==> src/rtl/ov7670_pkg.sv <==
// Shared encodings and constants for the OV7670 SCCB configuration sequencer.
// Latency: n/a (types and constants only).
// Backpressure: n/a.
package ov7670_pkg;

  // Sequencer states, 3-bit encoding
  typedef enum logic [2:0] {
    ST_IDLE      = 3'd0,
    ST_FETCH     = 3'd1,
    ST_DECODE    = 3'd2,
    ST_ISSUE     = 3'd3,
    ST_WAIT_DONE = 3'd4,
    ST_DELAY     = 3'd5,
    ST_DONE      = 3'd6,
    ST_ERROR     = 3'd7
  } seq_state_t;

  // Pseudo-addresses that are not real OV7670 registers
  localparam logic [7:0] ADDR_END   = 8'hFF;
  localparam logic [7:0] ADDR_DELAY = 8'hF0;

  // COM7 with the software-reset bit set
  localparam logic [7:0] COM7       = 8'h12;
  localparam logic [7:0] COM7_RESET = 8'h80;

  // One table entry: register address then register value
  typedef struct packed {
    logic [7:0] addr;
    logic [7:0] data;
  } rom_entry_t;

endpackage

==> src/rtl/ov7670_config_seq_if.sv <==
// Write-command channel between the config sequencer and the SCCB master.
// Latency: n/a (wires only).
// Backpressure: cmd_valid/cmd_ready handshake; cmd_done/cmd_nack report completion.
interface ov7670_config_seq_if;
  logic       cmd_valid;
  logic       cmd_ready;
  logic [7:0] cmd_addr;
  logic [7:0] cmd_data;
  logic       cmd_done;
  logic       cmd_nack;

  modport master (
    output cmd_valid, cmd_addr, cmd_data,
    input  cmd_ready, cmd_done, cmd_nack
  );

  modport slave (
    input  cmd_valid, cmd_addr, cmd_data,
    output cmd_ready, cmd_done, cmd_nack
  );
endinterface

==> src/rtl/ov7670_reg_rom.sv <==
// Register table of {addr, data} pairs: COM7 reset, 1 ms settle, register set, end marker.
// Latency: 1 pclk (synchronous read).
// Backpressure: none; a new address may be presented every cycle.
module ov7670_reg_rom
  import ov7670_pkg::*;
#(
  parameter int IDX_W = 8
) (
  input  logic             pclk,
  input  logic [IDX_W-1:0] rd_addr,
  output rom_entry_t       rd_data
);

  function automatic rom_entry_t rom_lookup(input logic [IDX_W-1:0] idx);
    rom_entry_t e;
    case (int'(idx))
      0:       e = {COM7, COM7_RESET};   // software reset
      1:       e = {ADDR_DELAY, 8'h01};  // 1 ms settle after reset
      2:       e = {8'h11, 8'h01};       // CLKRC: prescale by 2
      3:       e = {8'h3A, 8'h04};       // TSLB: output sequence
      4:       e = {8'h12, 8'h04};       // COM7: RGB output
      5:       e = {8'h40, 8'hD0};       // COM15: RGB565, full range
      6:       e = {8'h8C, 8'h00};       // RGB444 disabled
      7:       e = {8'h3E, 8'h00};       // COM14: no scaling
      default: e = {ADDR_END, 8'hFF};    // end of table
    endcase
    return e;
  endfunction

  // Registered table read
  always_ff @(posedge pclk) begin
    rd_data <= rom_lookup(rd_addr);
  end

endmodule

==> src/rtl/ov7670_config_seq.sv <==
// Walks the register table and writes each entry to the SCCB master, then raises setup_complete.
// Latency: 4 pclk per register plus master latency; delay entries cost data ms.
// Backpressure: holds cmd_valid/addr/data until cmd_ready; retries NACKed writes up to MAX_RETRIES.
module ov7670_config_seq
  import ov7670_pkg::*;
#(
  parameter int CLK_FREQ_HZ = 24000000,
  parameter int TABLE_DEPTH = 256,
  parameter int MAX_RETRIES = 3,
  parameter bit AUTO_START  = 1'b1
) (
  input  logic                       pclk,
  input  logic                       reset,
  input  logic                       start,
  ov7670_config_seq_if.master        cmd,
  output logic                       busy,
  output logic                       setup_complete,
  output logic                       error,
  output logic [7:0]                 entry_index
);

  localparam int IDX_W    = (TABLE_DEPTH > 1) ? $clog2(TABLE_DEPTH) : 1;
  localparam int PRESC_TC = CLK_FREQ_HZ / 1000 - 1;
  localparam int PRESC_W  = (PRESC_TC > 0) ? $clog2(PRESC_TC + 1) : 1;
  localparam int RETRY_W  = (MAX_RETRIES > 0) ? $clog2(MAX_RETRIES + 1) : 1;

  seq_state_t         state;
  logic [IDX_W-1:0]   idx;
  logic [RETRY_W-1:0] retry_cnt;
  logic [PRESC_W-1:0] presc;
  logic [7:0]         ms_cnt;
  rom_entry_t         rom_q;
  logic               idx_last;

  ov7670_reg_rom #(
    .IDX_W (IDX_W)
  ) u_rom (
    .pclk    (pclk),
    .rd_addr (idx),
    .rd_data (rom_q)
  );

  // The last table slot ends the run even without a terminator; the index never wraps
  assign idx_last    = (idx == IDX_W'(TABLE_DEPTH - 1));
  assign entry_index = 8'(idx);

  // Sequencer FSM with registered outputs
  always_ff @(posedge pclk) begin
    if (!reset) begin
      state          <= ST_IDLE;
      cmd.cmd_valid  <= 1'b0;
      cmd.cmd_addr   <= 8'h00;
      cmd.cmd_data   <= 8'h00;
      busy           <= 1'b0;
      setup_complete <= 1'b0;
      error          <= 1'b0;
      idx            <= '0;
      retry_cnt      <= '0;
      presc          <= '0;
      ms_cnt         <= 8'h00;
    end else begin
      case (state)
        ST_IDLE, ST_DONE, ST_ERROR: begin
          if (start || (state == ST_IDLE && AUTO_START)) begin
            state          <= ST_FETCH;
            idx            <= '0;
            retry_cnt      <= '0;
            busy           <= 1'b1;
            setup_complete <= 1'b0;
            error          <= 1'b0;
          end
        end
        ST_FETCH: begin
          state <= ST_DECODE;
        end
        ST_DECODE: begin
          if (rom_q.addr == ADDR_END) begin
            state          <= ST_DONE;
            busy           <= 1'b0;
            setup_complete <= 1'b1;
          end else if (rom_q.addr == ADDR_DELAY) begin
            ms_cnt <= rom_q.data;
            presc  <= '0;
            state  <= ST_DELAY;
          end else begin
            cmd.cmd_addr  <= rom_q.addr;
            cmd.cmd_data  <= rom_q.data;
            cmd.cmd_valid <= 1'b1;
            state         <= ST_ISSUE;
          end
        end
        ST_ISSUE: begin
          if (cmd.cmd_ready) begin
            cmd.cmd_valid <= 1'b0;
            state         <= ST_WAIT_DONE;
          end
        end
        ST_WAIT_DONE: begin
          if (cmd.cmd_done) begin
            if (!cmd.cmd_nack) begin
              retry_cnt <= '0;
              if (idx_last) begin
                state          <= ST_DONE;
                busy           <= 1'b0;
                setup_complete <= 1'b1;
              end else begin
                idx   <= idx + 1'b1;
                state <= ST_FETCH;
              end
            end else if ((int'(retry_cnt) + 1) < MAX_RETRIES) begin
              retry_cnt     <= retry_cnt + 1'b1;
              cmd.cmd_valid <= 1'b1;
              state         <= ST_ISSUE;
            end else begin
              state          <= ST_ERROR;
              busy           <= 1'b0;
              error          <= 1'b1;
              setup_complete <= 1'b0;
            end
          end
        end
        ST_DELAY: begin
          if (ms_cnt == 8'h00) begin
            if (idx_last) begin
              state          <= ST_DONE;
              busy           <= 1'b0;
              setup_complete <= 1'b1;
            end else begin
              idx   <= idx + 1'b1;
              state <= ST_FETCH;
            end
          end else if (presc == PRESC_W'(PRESC_TC)) begin
            presc  <= '0;
            ms_cnt <= ms_cnt - 8'h01;
          end else begin
            presc <= presc + 1'b1;
          end
        end
        default: state <= ST_IDLE;
      endcase
    end
  end

endmodule

==> src/flat_wrapper.sv <==
// flat-port wrapper written by rule: the top's interface ports become plain ports
module ov7670_config_seq_flat import ov7670_pkg::*;
#(
  parameter int CLK_FREQ_HZ = 24000000,
  parameter int TABLE_DEPTH = 256,
  parameter int MAX_RETRIES = 3,
  parameter bit AUTO_START  = 1'b1
)
  (pclk, reset, start, busy, setup_complete, error, entry_index, cmd_cmd_valid, cmd_cmd_addr, cmd_cmd_data, cmd_cmd_ready, cmd_cmd_done, cmd_cmd_nack);
  ov7670_config_seq_if cmd_i ();
  input  logic pclk;
  input  logic reset;
  input  logic start;
  output logic busy;
  output logic setup_complete;
  output logic error;
  output logic [7:0] entry_index;
  output wire logic [$bits(cmd_i.cmd_valid)-1:0] cmd_cmd_valid;
  output wire logic [$bits(cmd_i.cmd_addr)-1:0] cmd_cmd_addr;
  output wire logic [$bits(cmd_i.cmd_data)-1:0] cmd_cmd_data;
  input wire logic [$bits(cmd_i.cmd_ready)-1:0] cmd_cmd_ready;
  input wire logic [$bits(cmd_i.cmd_done)-1:0] cmd_cmd_done;
  input wire logic [$bits(cmd_i.cmd_nack)-1:0] cmd_cmd_nack;
  assign cmd_cmd_valid = cmd_i.cmd_valid;
  assign cmd_cmd_addr = cmd_i.cmd_addr;
  assign cmd_cmd_data = cmd_i.cmd_data;
  assign cmd_i.cmd_ready = cmd_cmd_ready;
  assign cmd_i.cmd_done = cmd_cmd_done;
  assign cmd_i.cmd_nack = cmd_cmd_nack;
  ov7670_config_seq #(.CLK_FREQ_HZ(CLK_FREQ_HZ), .TABLE_DEPTH(TABLE_DEPTH), .MAX_RETRIES(MAX_RETRIES), .AUTO_START(AUTO_START)) u_core (.pclk(pclk), .reset(reset), .start(start), .cmd(cmd_i), .busy(busy), .setup_complete(setup_complete), .error(error), .entry_index(entry_index));
endmodule
==> config.mk <==
export PLATFORM = ihp-sg13g2
export DESIGN_NAME = ov7670_config_seq_flat
export DESIGN_NICKNAME = d
export VERILOG_FILES = /design/src/rtl/ov7670_pkg.sv /design/src/rtl/ov7670_config_seq_if.sv /design/src/rtl/ov7670_reg_rom.sv /design/src/rtl/ov7670_config_seq.sv /design/src/flat_wrapper.sv
export SDC_FILE = /design/constraint.sdc
export NUM_CORES = 1
export LEC_CHECK = 0
export BUFFER_PORTS_ARGS = -buffer_cell sg13g2_buf_2
export CAP_MARGIN = 20
export CELL_PAD_IN_SITES_DETAIL_PLACEMENT = 1
export CELL_PAD_IN_SITES_GLOBAL_PLACEMENT = 2
export CORE_ASPECT_RATIO = 1.4
export CORE_UTILIZATION = 40
export CTS_CLUSTER_DIAMETER = 100
export DETAILED_ROUTE_END_ITERATION = 6
export PLACE_DENSITY = 0.87
export RECOVER_POWER = 100
export REMOVE_ABC_BUFFERS = 1
export SYNTH_ARGS = -nofsm -noshare
export SYNTH_HDL_FRONTEND = slang
export SYNTH_SLANG_ARGS = --single-unit
export TNS_END_PERCENT = 100
==> constraint.sdc <==
create_clock -name pclk -period 2.31 [get_ports pclk]
set_input_delay 0.462 -clock pclk [delete_from_list [all_inputs] [get_ports pclk]]
set_output_delay 0.462 -clock pclk [all_outputs]
set_load 0.03 [all_outputs]
==> results of run 1 <==
metal layers:
metal	track usage	share of wire	vias to the layer above	wire length (um)
Metal1	-	-	1764	-
Metal2	0.220	0.60	1554	8740
Metal3	0.0950	0.35	101	5170
Metal4	0.00165	0.049	0	711
Metal5	0	0	-	0
final cells by class:
| cell class | instances | area (um2) | area share |
|---|---|---|---|
| flip-flops and latches | 66 | 3230 | 0.388 |
| multi-input cells | 310 | 3230 | 0.387 |
| clock buffers | 17 | 749 | 0.0899 |
| repair buffers | 65 | 481 | 0.0577 |
| tie cells | 66 | 479 | 0.0575 |
| inverters | 17 | 92.5 | 0.0111 |
| clock inverters | 14 | 76.2 | 0.00914 |
power breakdown:
part | total [uW] | internal [uW] | switching, uW
registers | 1630 | 1610 | 21.4
clock network | 1490 | 1050 | 433
logic | 357 | 123 | 234
worst min path at each step:
stage,startpoint,slack (ns),end
after floorplan,u_core.presc[13],0.28,u_core.presc[13]
after global placement,u_core.cmd.cmd_addr[1],0.28,u_core.cmd.cmd_addr[1]
after detailed placement,u_core.cmd.cmd_addr[1],0.28,u_core.cmd.cmd_addr[1]
after CTS,u_core.cmd.cmd_addr[1],0.29,u_core.cmd.cmd_addr[1]
after global routing,u_core.cmd.cmd_addr[1],0.31,u_core.cmd.cmd_addr[1]
final,u_core.cmd.cmd_addr[1],0.29,u_core.cmd.cmd_addr[1]
sequential cells by signal (all words and copies together) (netlist names):
signal / flops
u_core.presc: 15
u_core.u_rom.rd_data: 13
u_core.cmd.cmd_addr: 8
u_core.entry_index: 8
u_core.ms_cnt: 8
u_core.cmd.cmd_data: 5
u_core.state: 3
u_core.retry_cnt: 2
u_core.busy: 1
u_core.cmd.cmd_valid: 1
u_core.error: 1
u_core.setup_complete: 1
per-stage QoR:
step / cells / area (um2) / util / hold slack (ns) / worst slack [ns]
2_1_floorplan: 459 / 7060 / - / 0.282 / 0.431
3_3_place_gp: 524 / 7590 / 0.453 / 0.282 / 0.678
3_5_place_dp: 524 / 7590 / 0.453 / 0.283 / 0.618
4_1_cts: 555 / 8420 / 0.502 / 0.291 / 0.591
5_1_grt: 555 / 8340 / 0.497 / 0.306 / 0.377
6_report: 555 / 8340 / 0.497 / 0.289 / 0.571
Yosys cell counts (all sizes together):
cell	number
or4	5
nor2b	6
mux2	14
dfrbpq	66
nand3b	10
nor4	14
nand4	23
or3	7
o21ai	35
and2	18
inv	17
and3	3
nor2	27
buf	40
a221oi	10
xnor2	3
nand2b	12
tiehi	1
a21o	9
nand3	19
and4	8
nor3	10
xor2	5
nand2	32
or2	6
a22oi	3
a21oi	31
cells by family (layout without fill, tap and decap cells):
kind of cell              Yosys count  after routing
AOI/OAI and AO/OA                  88             88
xor gates and xnor gates            8              8
other                               1             66
DFF                                66             66
muxes                              14             14
buffers and inverters              57            113
and+or+nand+nor                   200            200
worst max-delay path, delay by kind of cell (launching register included):
| family | cells | cell delay [ns] |
|---|---|---|
| buffers and inverters | 1 | 0.22 |
| flip-flops | 1 | 0.24 |
| AO/OA/AOI/OAI | 3 | 0.68 |
| AND/OR/NAND/NOR | 2 | 0.47 |
==> Implementation_results.wiki, run 1 <==
{| class="wikitable"
! Metric !! Value
|-
| Result of the run || complete, but fails checks
|-
| Failing checks || max-fanout violations
|-
| Number of tapcells || 0
|-
| Area share of xor/xnor cells in the synthesized design || 0.0167
|-
| Count of H-tree levels built during CTS || 4
|-
| DRC viols || 0
|-
| Cell mode on critical path || a21oi_1
|-
| P_leak || 0.517 uW
|-
| Standard-cell row count || 40
|-
| Sum Neg Setup Slack || 0 ns
|-
| Average via count per standard cell || 6.16
|-
| Compound-cell area share of the yosys netlist || 0.130
|-
| Final hold violations || 0
|-
| Total overflow reported by the global router || 0
|-
| Power density over the cells || 417 nW/um2
|-
| Count of buffers added by post-CTS timing repair for setup || 0
|-
| Antenna fix cells || 0
|-
| Actual transition at the worst max-transition pin || 0.400 ns
|-
| Final-stage net count || 549
|-
| Clock Tree Root || buf_8
|-
| Fin. max-slew vios || 0
|-
| Worst path arrival time || 1.91 ns
|-
| Number of clock sinks seen by CTS || 66
|-
| Number of max-cap violations || 0
|-
| Number of input and output port buffers inserted || 33
|-
| List of cells traversed by the critical path || nor4_2 -> a21oi_1 -> buf_1 -> o21ai_1 -> or3_1 -> a21oi_1
|-
| Share of cell area taken by muxes after synthesis || 0.0367
|-
| Reg-to-reg setup timing slack || 0.57 ns
|-
| Residual antenna-violating net count after detailed routing || 0
|-
| Iteration-0 DRC count of the detailed router || 220
|-
| Register-to-Register Path Depth || 6
|-
| Endpoint class of the critical path || flip-flop
|-
| Wire length of the first global-routing pass || 23500 um
|-
| Setup Crit Path Kind || flip-flop to flip-flop
|-
| Critical R2R Launch || u_core.ms_cnt[0]
|-
| Cell taking the most area after synthesis || dfrbpq_1
|-
| Area share of and/or/nand/nor cells after synthesis || 0.283
|-
| Cts repair resizes || 0
|-
| Maximum number of buffers from clock root to sink || 2
|-
| Area growth from synthesis to final layout || 19.7%
|-
| Initial cell density of the core || 0.415
|-
| Commonest non-fill, non-tap cells in the layout || dfrbpq_1, tiehi, buf_1
|-
| Syn Std Cell Area || 6970 um2
|-
| Core Region || 16800 um2
|-
| Slew Limit Headroom || 0.840
|-
| Cells after synthesis || 434
|-
| Routed wire per std cell || 26.3 um
|-
| Vias in the first global route || 3601
|-
| Worst-path cell with the longest stage delay || nor4_2
|-
| Setup-violating endpoint count in the final report || 0
|-
| Pins over their fanout limit || 1
|-
| Fill cells || 1158
|-
| Overall power consumption || 3480 uW
|-
| Share of the yosys chip area belonging to registers || 0.464
|-
| Endpoint of the worst setup timing path || u_core.presc[8]
|-
| Worst min-delay path category || flip-flop to flip-flop
|-
| Via Count || 3419
|-
| Worst vdd rail ir drop || 0.00601 V
|-
| Clock insertion delay at the later pin of the skew report || 0.30 ns
|-
| Count of distinct cell types in the synthesized netlist || 36
|-
| Number of cells on the worst hold path || 2
|-
| Number of warnings reported in the yosys synthesis log || 1
|-
| Highest achievable clock rate || 575 MHz
|-
| Worst clock skew || 0.00678 ns
|-
| Total of hold buffers inserted after clock tree synthesis || 0
|-
| Fraction of layout cells with a size suffix above 1 || 0.0541
|-
| Dominant cells by area after synthesis || dfrbpq_1, o21ai_1, a21oi_1, nand4_1, mux2_1
|-
| Full die area || 28000 um2
|-
| Clock slew at reported path FFs || 0.03 ns
|-
| Syn avg cell area || 16.0 um2
|-
| Highest cell delay on the worst timing path || 0.31 ns
|-
| Post-synth top area share || 0.464
|-
| Main combinational cell family by area after synthesis || simple AND/OR/NAND/NOR gates
|-
| Placed wire-length estimate after detailed placement || 11300 um
|-
| Final Wtd Congestion || 0.492
|-
| Crit Path Max Fanout || 8
|-
| Worst setup SP type || flip-flop
|-
| RSZ-0062 raised after global routing || no
|-
| Routed wire length || 14600 um
|-
| Number of top-level design ports || 34
|-
| Die Y-Extent || 191 um
|-
| Initial antenna violation count || 0
|-
| Cts bufs inserted || 17
|-
| Die outline width || 147 um
|-
| Total of flip-flops plus latches after synthesis || 66
|-
| Number of iterations in the first detailed-routing pass || 4
|-
| Pin count of the biggest net entering global routing || 17
|-
| Final worst path period share || 0.753
|-
| Tmin final || 1.74 ns
|-
| Terminus of the critical flop-to-flop path || u_core.presc[8]
|-
| Required arrival time at the worst endpoint || 2.48 ns
|-
| GRT Resource Usage Total || 0.0752
|-
| Clock tree from TritonCTS || done
|-
| Setup crit start || u_core.ms_cnt[0]
|}
(Power assumes the default switching activity.)
==> run 2: changes to the inputs <==
clock period = 1.75 ns   (was 2.31 ns; I/O delays follow)
==> run 2 against run 1 <==
- the run still ends with max-fanout violations unresolved
- die area did not move
- cell count is 2.2% higher
- power up 32%
- core utilization grew 0.57 points
- via count shrank 0.91%
- combinational power grew 31%
- global-route usage fell by 0.36 points
- clock skew is 0.0015 ns lower
- sequential cell count stayed put
- register-to-register slack lost 0.35 ns
- largest cell class unchanged
==> Implementation_results.wiki, run 2 (synthesis gave the netlist of run 1 again) <==
{| class="wikitable"
! Metric !! Value
|-
| GRT Resource Usage Total || 0.0716 (-0.00364)
|-
| Crit Path Max Fanout || 8 (unchanged)
|-
| Setup Crit Path Kind || flip-flop to flip-flop
|-
| Highest achievable clock rate || 654 MHz (+14%)
|-
| Power density over the cells || 545 nW/um2 (+31%)
|-
| DRC viols || 0 (unchanged)
|-
| Initial antenna violation count || 0 (unchanged)
|-
| Number of top-level design ports || 34 (unchanged)
|-
| Register-to-Register Path Depth || 7 (+1)
|-
| Routed length on Metal4 || 512 um (-28%)
|-
| Routed wire per std cell || 25.0 um (-5.1%)
|-
| Final hold violations || 0 (unchanged)
|-
| Highest cell delay on the worst timing path || 0.28 ns (-0.03 ns)
|-
| Maximum number of buffers from clock root to sink || 2 (unchanged)
|-
| Result of the run || complete, but fails checks
|-
| Part of the total power dissipated in combinational logic || 0.102 (about the same)
|-
| Standard-cell row count || 40 (unchanged)
|-
| Core Region || 16800 um2 (unchanged)
|-
| Cts repair resizes || 0 (unchanged)
|-
| Via Count || 3388 (-0.91%)
|-
| Cts bufs inserted || 17 (unchanged)
|-
| Register with the highest flop count || u_core.presc
|-
| Pin count of the biggest net entering global routing || 17 (unchanged)
|-
| Endpoint of the worst setup timing path || u_core.ms_cnt[3]
|-
| Required arrival time at the worst endpoint || 1.92 ns (-0.56 ns)
|-
| Failing checks || max-fanout violations
|-
| Switching part of the total power || 0.199 (+0.000682)
|-
| Clock insertion delay at the later pin of the skew report || 0.30 ns (about the same)
|-
| Final-stage net count || 561 (+2.2%)
|-
| Area growth from synthesis to final layout || 21.1%
|-
| Endpoint class of the critical path || flip-flop
|-
| Slew Limit Headroom || 0.845 (+0.00510)
|-
| Routed wire length on Metal3 || 5290 um (+2.2%)
|-
| Wire length of the first global-routing pass || 22500 um (-4.3%)
|-
| RSZ-0062 raised after global routing || no
|-
| Number of clock sinks seen by CTS || 66 (unchanged)
|-
| Critical R2R Launch || u_core.state[2]
|-
| Fin util || 0.503 (+0.00574)
|-
| Number of iterations in the first detailed-routing pass || 4 (unchanged)
|-
| Iteration-0 DRC count of the detailed router || 156 (-29%)
|-
| Clock Power Share || 0.429 (+0.002)
|-
| Vias in the first global route || 3484 (-3.2%)
|-
| Registers with the most flip-flops || u_core.presc (15), u_core.u_rom.rd_data (13)
|-
| Worst vdd rail ir drop || 0.00445 V (-26%)
|-
| Switching pwr || 913 uW (+33%)
|-
| P_leak || 0.508 uW (-1.8%)
|-
| List of cells traversed by the critical path || buf_1 -> nand2b_1 -> nor2_1 -> buf_1 -> nand2_1 -> a221oi_1 -> nand3b_1
|-
| Average via count per standard cell || 5.98 (-3.0%)
|-
| Number of max-cap violations || 0 (unchanged)
|-
| Tmin final || 1.53 ns (-0.210 ns)
|-
| Internal power of the cells || 3680 uW (+32%)
|-
| Die Y-Extent || 191 um (unchanged)
|-
| Fin. max-slew vios || 0 (unchanged)
|-
| Worst clock skew || 0.00528 ns (-0.00150 ns)
|-
| Placed wire-length estimate after detailed placement || 11000 um (-3.1%)
|-
| Full die area || 28000 um2 (unchanged)
|-
| Worst-path cell with the longest stage delay || nand2b_1
|-
| Sequential share of power || 0.470 (about the same)
|-
| Placed Area || 7680 um2 (+1.2%)
|-
| Number of input and output port buffers inserted || 33 (unchanged)
|-
| Residual antenna-violating net count after detailed routing || 0 (unchanged)
|-
| Antenna fix cells || 0 (unchanged)
|-
| Initial cell density of the core || 0.415 (unchanged)
|-
| Setup-violating endpoint count in the final report || 0 (unchanged)
|-
| Reg-to-reg setup timing slack || 0.22 ns (-0.35 ns)
|-
| Clock Tree Root || buf_8
|-
| Terminus of the critical flop-to-flop path || u_core.ms_cnt[3]
|-
| Count of buffers added by post-CTS timing repair for setup || 0 (unchanged)
|-
| Commonest non-fill, non-tap cells in the layout || buf_1, dfrbpq_1, tiehi
|-
| Cell mode on critical path || buf_1
|-
| Final Wtd Congestion || 0.479 (-2.6%)
|-
| Clock slew at reported path FFs || 0.03 ns (about the same)
|-
| Total overflow reported by the global router || 0 (unchanged)
|-
| Most common cell after layout, fill and taps aside || buf_1
|-
| Worst min-delay path category || flip-flop to flip-flop
|-
| Number of tapcells || 0 (unchanged)
|-
| Largest register FFs || 15 (unchanged)
|-
| Worst path arrival time || 1.70 ns (-0.21 ns)
|-
| Count of H-tree levels built during CTS || 4 (unchanged)
|-
| Clock tree from TritonCTS || done
|-
| Actual transition at the worst max-transition pin || 0.388 ns (-0.0128 ns)
|-
| Metal2 wire length || 8380 um (-4.1%)
|-
| Pins over their fanout limit || 1 (unchanged)
|-
| Overall power consumption || 4600 uW (+32%)
|-
| Fraction of layout cells with a size suffix above 1 || 0.0564 (+0.00238)
|-
| Routed wire length || 14200 um (-3.0%)
|-
| Worst setup SP type || flip-flop
|-
| Fin area || 8430 um2 (+1.2%)
|-
| Setup crit start || u_core.state[2]
|-
| Die outline width || 147 um (unchanged)
|-
| Final worst path period share || 0.873 (+0.121)
|-
| Total of hold buffers inserted after clock tree synthesis || 0 (unchanged)
|}
run 2: layout make-up:
class | count | area, um2
Sequential cell | 66 | 3230
Timing Repair Buffer | 77 | 570
Clock inverter | 14 | 76.2
Fill cell | 1179 | 8330
Inverter | 17 | 92.5
Clock buffer | 17 | 749
Tie cell | 66 | 479
Multi-Input combinational cell | 310 | 3230
run 2: critical path, delay by kind of cell (launching register included):
family | cells | cell delay, ns
simple gates | 4 | 0.65
buf+inv | 2 | 0.38
flops | 1 | 0.21
compound gates | 1 | 0.17
run 2: power by group through the flow:
| stage | sequential, uW | combinational (uW) | clock, uW |
|---|---|---|---|
| finish | 2160 | 468 | 1970 |
| detailed placement | 2180 | 481 | 0 |
| floorplan | 2220 | 266 | 0 |
| global route | 2170 | 522 | 2070 |
| CTS | 2160 | 483 | 2010 |
| global placement | 2180 | 473 | 0 |
run 2: worst min-delay path by stage:
stage	slack [ns]	to	startpoint	depth (start not counted)
after floorplan	0.28	u_core.presc[13]	u_core.presc[13]	2
after global placement	0.28	u_core.cmd.cmd_addr[2]	u_core.cmd.cmd_addr[2]	2
after detailed placement	0.29	u_core.cmd.cmd_addr[1]	u_core.cmd.cmd_addr[1]	2
after CTS	0.28	u_core.cmd.cmd_valid	cmd_cmd_ready	3
after global routing	0.30	u_core.cmd.cmd_valid	cmd_cmd_ready	3
final	0.29	u_core.cmd.cmd_addr[1]	u_core.cmd.cmd_addr[1]	2
run 2: routing by layer:
metal / part of all wire / up-vias / track usage
Metal5: 0 / - / 0
Metal2: 0.59 / 1535 / 0.202
Metal1: - / 1788 / -
Metal4: 0.036 / 0 / 0.00198
Metal3: 0.37 / 65 / 0.0958
run 2: per-stage QoR:
step	setup TNS, ns	cells	worst slack, ns	hold WS, ns
2_1_floorplan	-1.42	459	-0.129	0.282
3_3_place_gp	0	536	0.272	0.279
3_5_place_dp	0	536	0.255	0.289
4_1_cts	0	567	0.225	0.284
5_1_grt	0	567	0.0652	0.304
6_report	0	567	0.221	0.294
==> run 3: changes to the inputs <==
clock period = 1.7 ns   (was 1.75 ns; I/O delays follow)
==> run 3 against run 2 <==
- the run still ends with max-fanout violations unresolved
- register-to-register slack worse by 0.11 ns
- hold slack lost 0.0023 ns
- non-clock buffer count stayed put
- core utilization about the same
- sequential power is 3% higher
- sequential share of layout area is essentially flat
- die area unchanged
- via count rose by 2.0%
- first-iteration DRC count up 33%
- worst setup slack lost 0.11 ns
==> Implementation_results.wiki, run 3 (synthesis gave the netlist of run 1 again) <==
{| class="wikitable"
! Metric !! Value
|-
| Result of the run || complete, but fails checks
|-
| Failing checks || max-fanout violations
|-
| Final Wtd Congestion || 0.479 (about the same)
|-
| Count of H-tree levels built during CTS || 4 (unchanged)
|-
| Wire length of the first global-routing pass || 23800 um (+5.7%)
|-
| Metal2 wire length || 8850 um (+5.6%)
|-
| Cts bufs inserted || 17 (unchanged)
|-
| Total overflow reported by the global router || 0 (unchanged)
|-
| Routed wire length on Metal3 || 5470 um (+3.5%)
|-
| Commonest non-fill, non-tap cells in the layout || buf_1, dfrbpq_1, tiehi
|-
| Die outline width || 147 um (unchanged)
|-
| Pins over their fanout limit || 1 (unchanged)
|-
| Slew Limit Headroom || 0.846 (about the same)
|-
| Residual antenna-violating net count after detailed routing || 0 (unchanged)
|-
| Most common cell after layout, fill and taps aside || buf_1
|-
| Registers with the most flip-flops || u_core.presc (15), u_core.u_rom.rd_data (13)
|-
| Final-stage net count || 561 (unchanged)
|-
| Routed length on Metal4 || 558 um (+9.0%)
|-
| Number of tapcells || 0 (unchanged)
|-
| Via Count || 3457 (+2.0%)
|-
| Tmin final || 1.59 ns (+0.0593 ns)
|-
| Number of clock sinks seen by CTS || 66 (unchanged)
|-
| Clock insertion delay at the later pin of the skew report || 0.30 ns (about the same)
|-
| RSZ-0062 raised after global routing || no
|-
| Pin count of the biggest net entering global routing || 17 (unchanged)
|-
| Iteration-0 DRC count of the detailed router || 208 (+33%)
|-
| Average via count per standard cell || 6.10 (+2.0%)
|-
| Fin area || 8430 um2 (about the same)
|-
| Fin util || 0.503 (about the same)
|-
| Routed wire per std cell || 26.3 um (+5.0%)
|-
| Register with the highest flop count || u_core.presc
|-
| Standard-cell row count || 40 (unchanged)
|-
| Number of max-cap violations || 0 (unchanged)
|-
| Crit Path Max Fanout || 6 (-2)
|-
| Die Y-Extent || 191 um (unchanged)
|-
| Area growth from synthesis to final layout || 21.0% (about the same)
|-
| Endpoint class of the critical path || flip-flop
|-
| Worst clock skew || 0.00659 ns (+0.00132 ns)
|-
| Clock Tree Root || buf_8
|-
| Routed wire length || 14900 um (+5.0%)
|-
| Actual transition at the worst max-transition pin || 0.386 ns (-0.00143 ns)
|-
| Worst setup SP type || flip-flop
|-
| Total of hold buffers inserted after clock tree synthesis || 0 (unchanged)
|-
| Placed Area || 7680 um2 (about the same)
|-
| Power density over the cells || 562 nW/um2 (+3.1%)
|-
| Required arrival time at the worst endpoint || 1.87 ns (-0.05 ns)
|-
| Worst min-delay path category || input port to flip-flop
|-
| Initial cell density of the core || 0.415 (unchanged)
|-
| Core Region || 16800 um2 (unchanged)
|-
| WHS || 0.292 ns (-0.00226 ns)
|-
| Maximum number of buffers from clock root to sink || 2 (unchanged)
|-
| Fin. max-slew vios || 0 (unchanged)
|-
| Fraction of layout cells with a size suffix above 1 || 0.0564 (unchanged)
|-
| GRT Resource Usage Total || 0.0763 (+0.00472)
|-
| Number of top-level design ports || 34 (unchanged)
|-
| Largest register FFs || 15 (unchanged)
|-
| Setup Crit Path Kind || flip-flop to flip-flop
|-
| Setup-violating endpoint count in the final report || 0 (unchanged)
|-
| Clock tree from TritonCTS || done
|-
| Vias in the first global route || 3571 (+2.5%)
|-
| Placed wire-length estimate after detailed placement || 11200 um (+2.5%)
|-
| Final hold violations || 0 (unchanged)
|-
| Number of iterations in the first detailed-routing pass || 4 (unchanged)
|-
| Initial antenna violation count || 0 (unchanged)
|-
| Clock slew at reported path FFs || 0.03 ns (about the same)
|-
| Worst vdd rail ir drop || 0.00625 V (+40%)
|-
| Full die area || 28000 um2 (unchanged)
|-
| Number of input and output port buffers inserted || 33 (unchanged)
|-
| Worst path arrival time || 1.76 ns (+0.06 ns)
|-
| DRC viols || 0 (unchanged)
|-
| Antenna fix cells || 0 (unchanged)
|-
| Final worst path period share || 0.934 (+0.0606)
|-
| Highest achievable clock rate || 630 MHz (-3.7%)
|-
| P_leak || 0.509 uW (+0.15%)
|-
| Fill cells || 1181 (+0.17%)
|}
## run 3: changes by cell type in the layout (fill, tap and decap cells not counted)
| cell | change |
|---|---|
| nor2_1 | -1 |
| nand2b_1 | +1 |
| nor2_2 | +1 |
| nand2b_2 | -1 |
## run 3: what timing repair did
item                       4_1_cts  5_1_grt
setup buffers                    0        0
resized for setup                0        0
setup endpoints to repair        0        1
## run 3: final timing paths
path / start / endpoint / slack [ns] / cells after the start
worst max register to register: u_core.ms_cnt[1] / u_core.state[0] / 0.11 / 6
worst max-delay path: u_core.ms_cnt[1] / u_core.state[0] / 0.11 / 6
worst min register to register: u_core.cmd.cmd_addr[2] / u_core.cmd.cmd_addr[2] / 0.30 / 2
worst min-delay path: cmd_cmd_ready / u_core.cmd.cmd_valid / 0.29 / 3
## run 3: layer usage
layer	global-route usage	part of all wire
Metal3	0.0990	0.37
Metal4	0.00198	0.037
Metal2	0.219	0.59
Metal5	0	0.00027
## run 3: through the flow
step                power (uW)  cells  setup TNS [ns]  worst slack [ns]
floorplan                 2560    459           -2.15            -0.179
global placement          2730    536               0             0.214
detailed placement        2740    536               0             0.199
CTS                       4790    567               0             0.134
global route              4910    567               0            0.0249
finish                    4740    567               0             0.112
## run 3: area by class of cell
type | instances | area [um2] | share of cell area
clock inverter | 14 | 76.2 | 0.00904
inverter | 17 | 92.5 | 0.0110
multi-input combinational | 310 | 3230 | 0.383
sequential | 66 | 3230 | 0.383
clock buffer | 17 | 749 | 0.0889
timing repair buffer | 77 | 570 | 0.0676
tie | 66 | 479 | 0.0568
## run 3: where the power goes
group	internal (uW)	switching, uW
clock network	1430	596
registers	2190	26.7
logic	172	325
## run 3: worst max-delay path: stages, from the launching register on
cell and delay (ns):
dfrbpq_1 0.23, nor4_2 0.34, a21oi_2 0.14, buf_1 0.16
nor4_1 0.38, nand3_1 0.15, o21ai_1 0.06
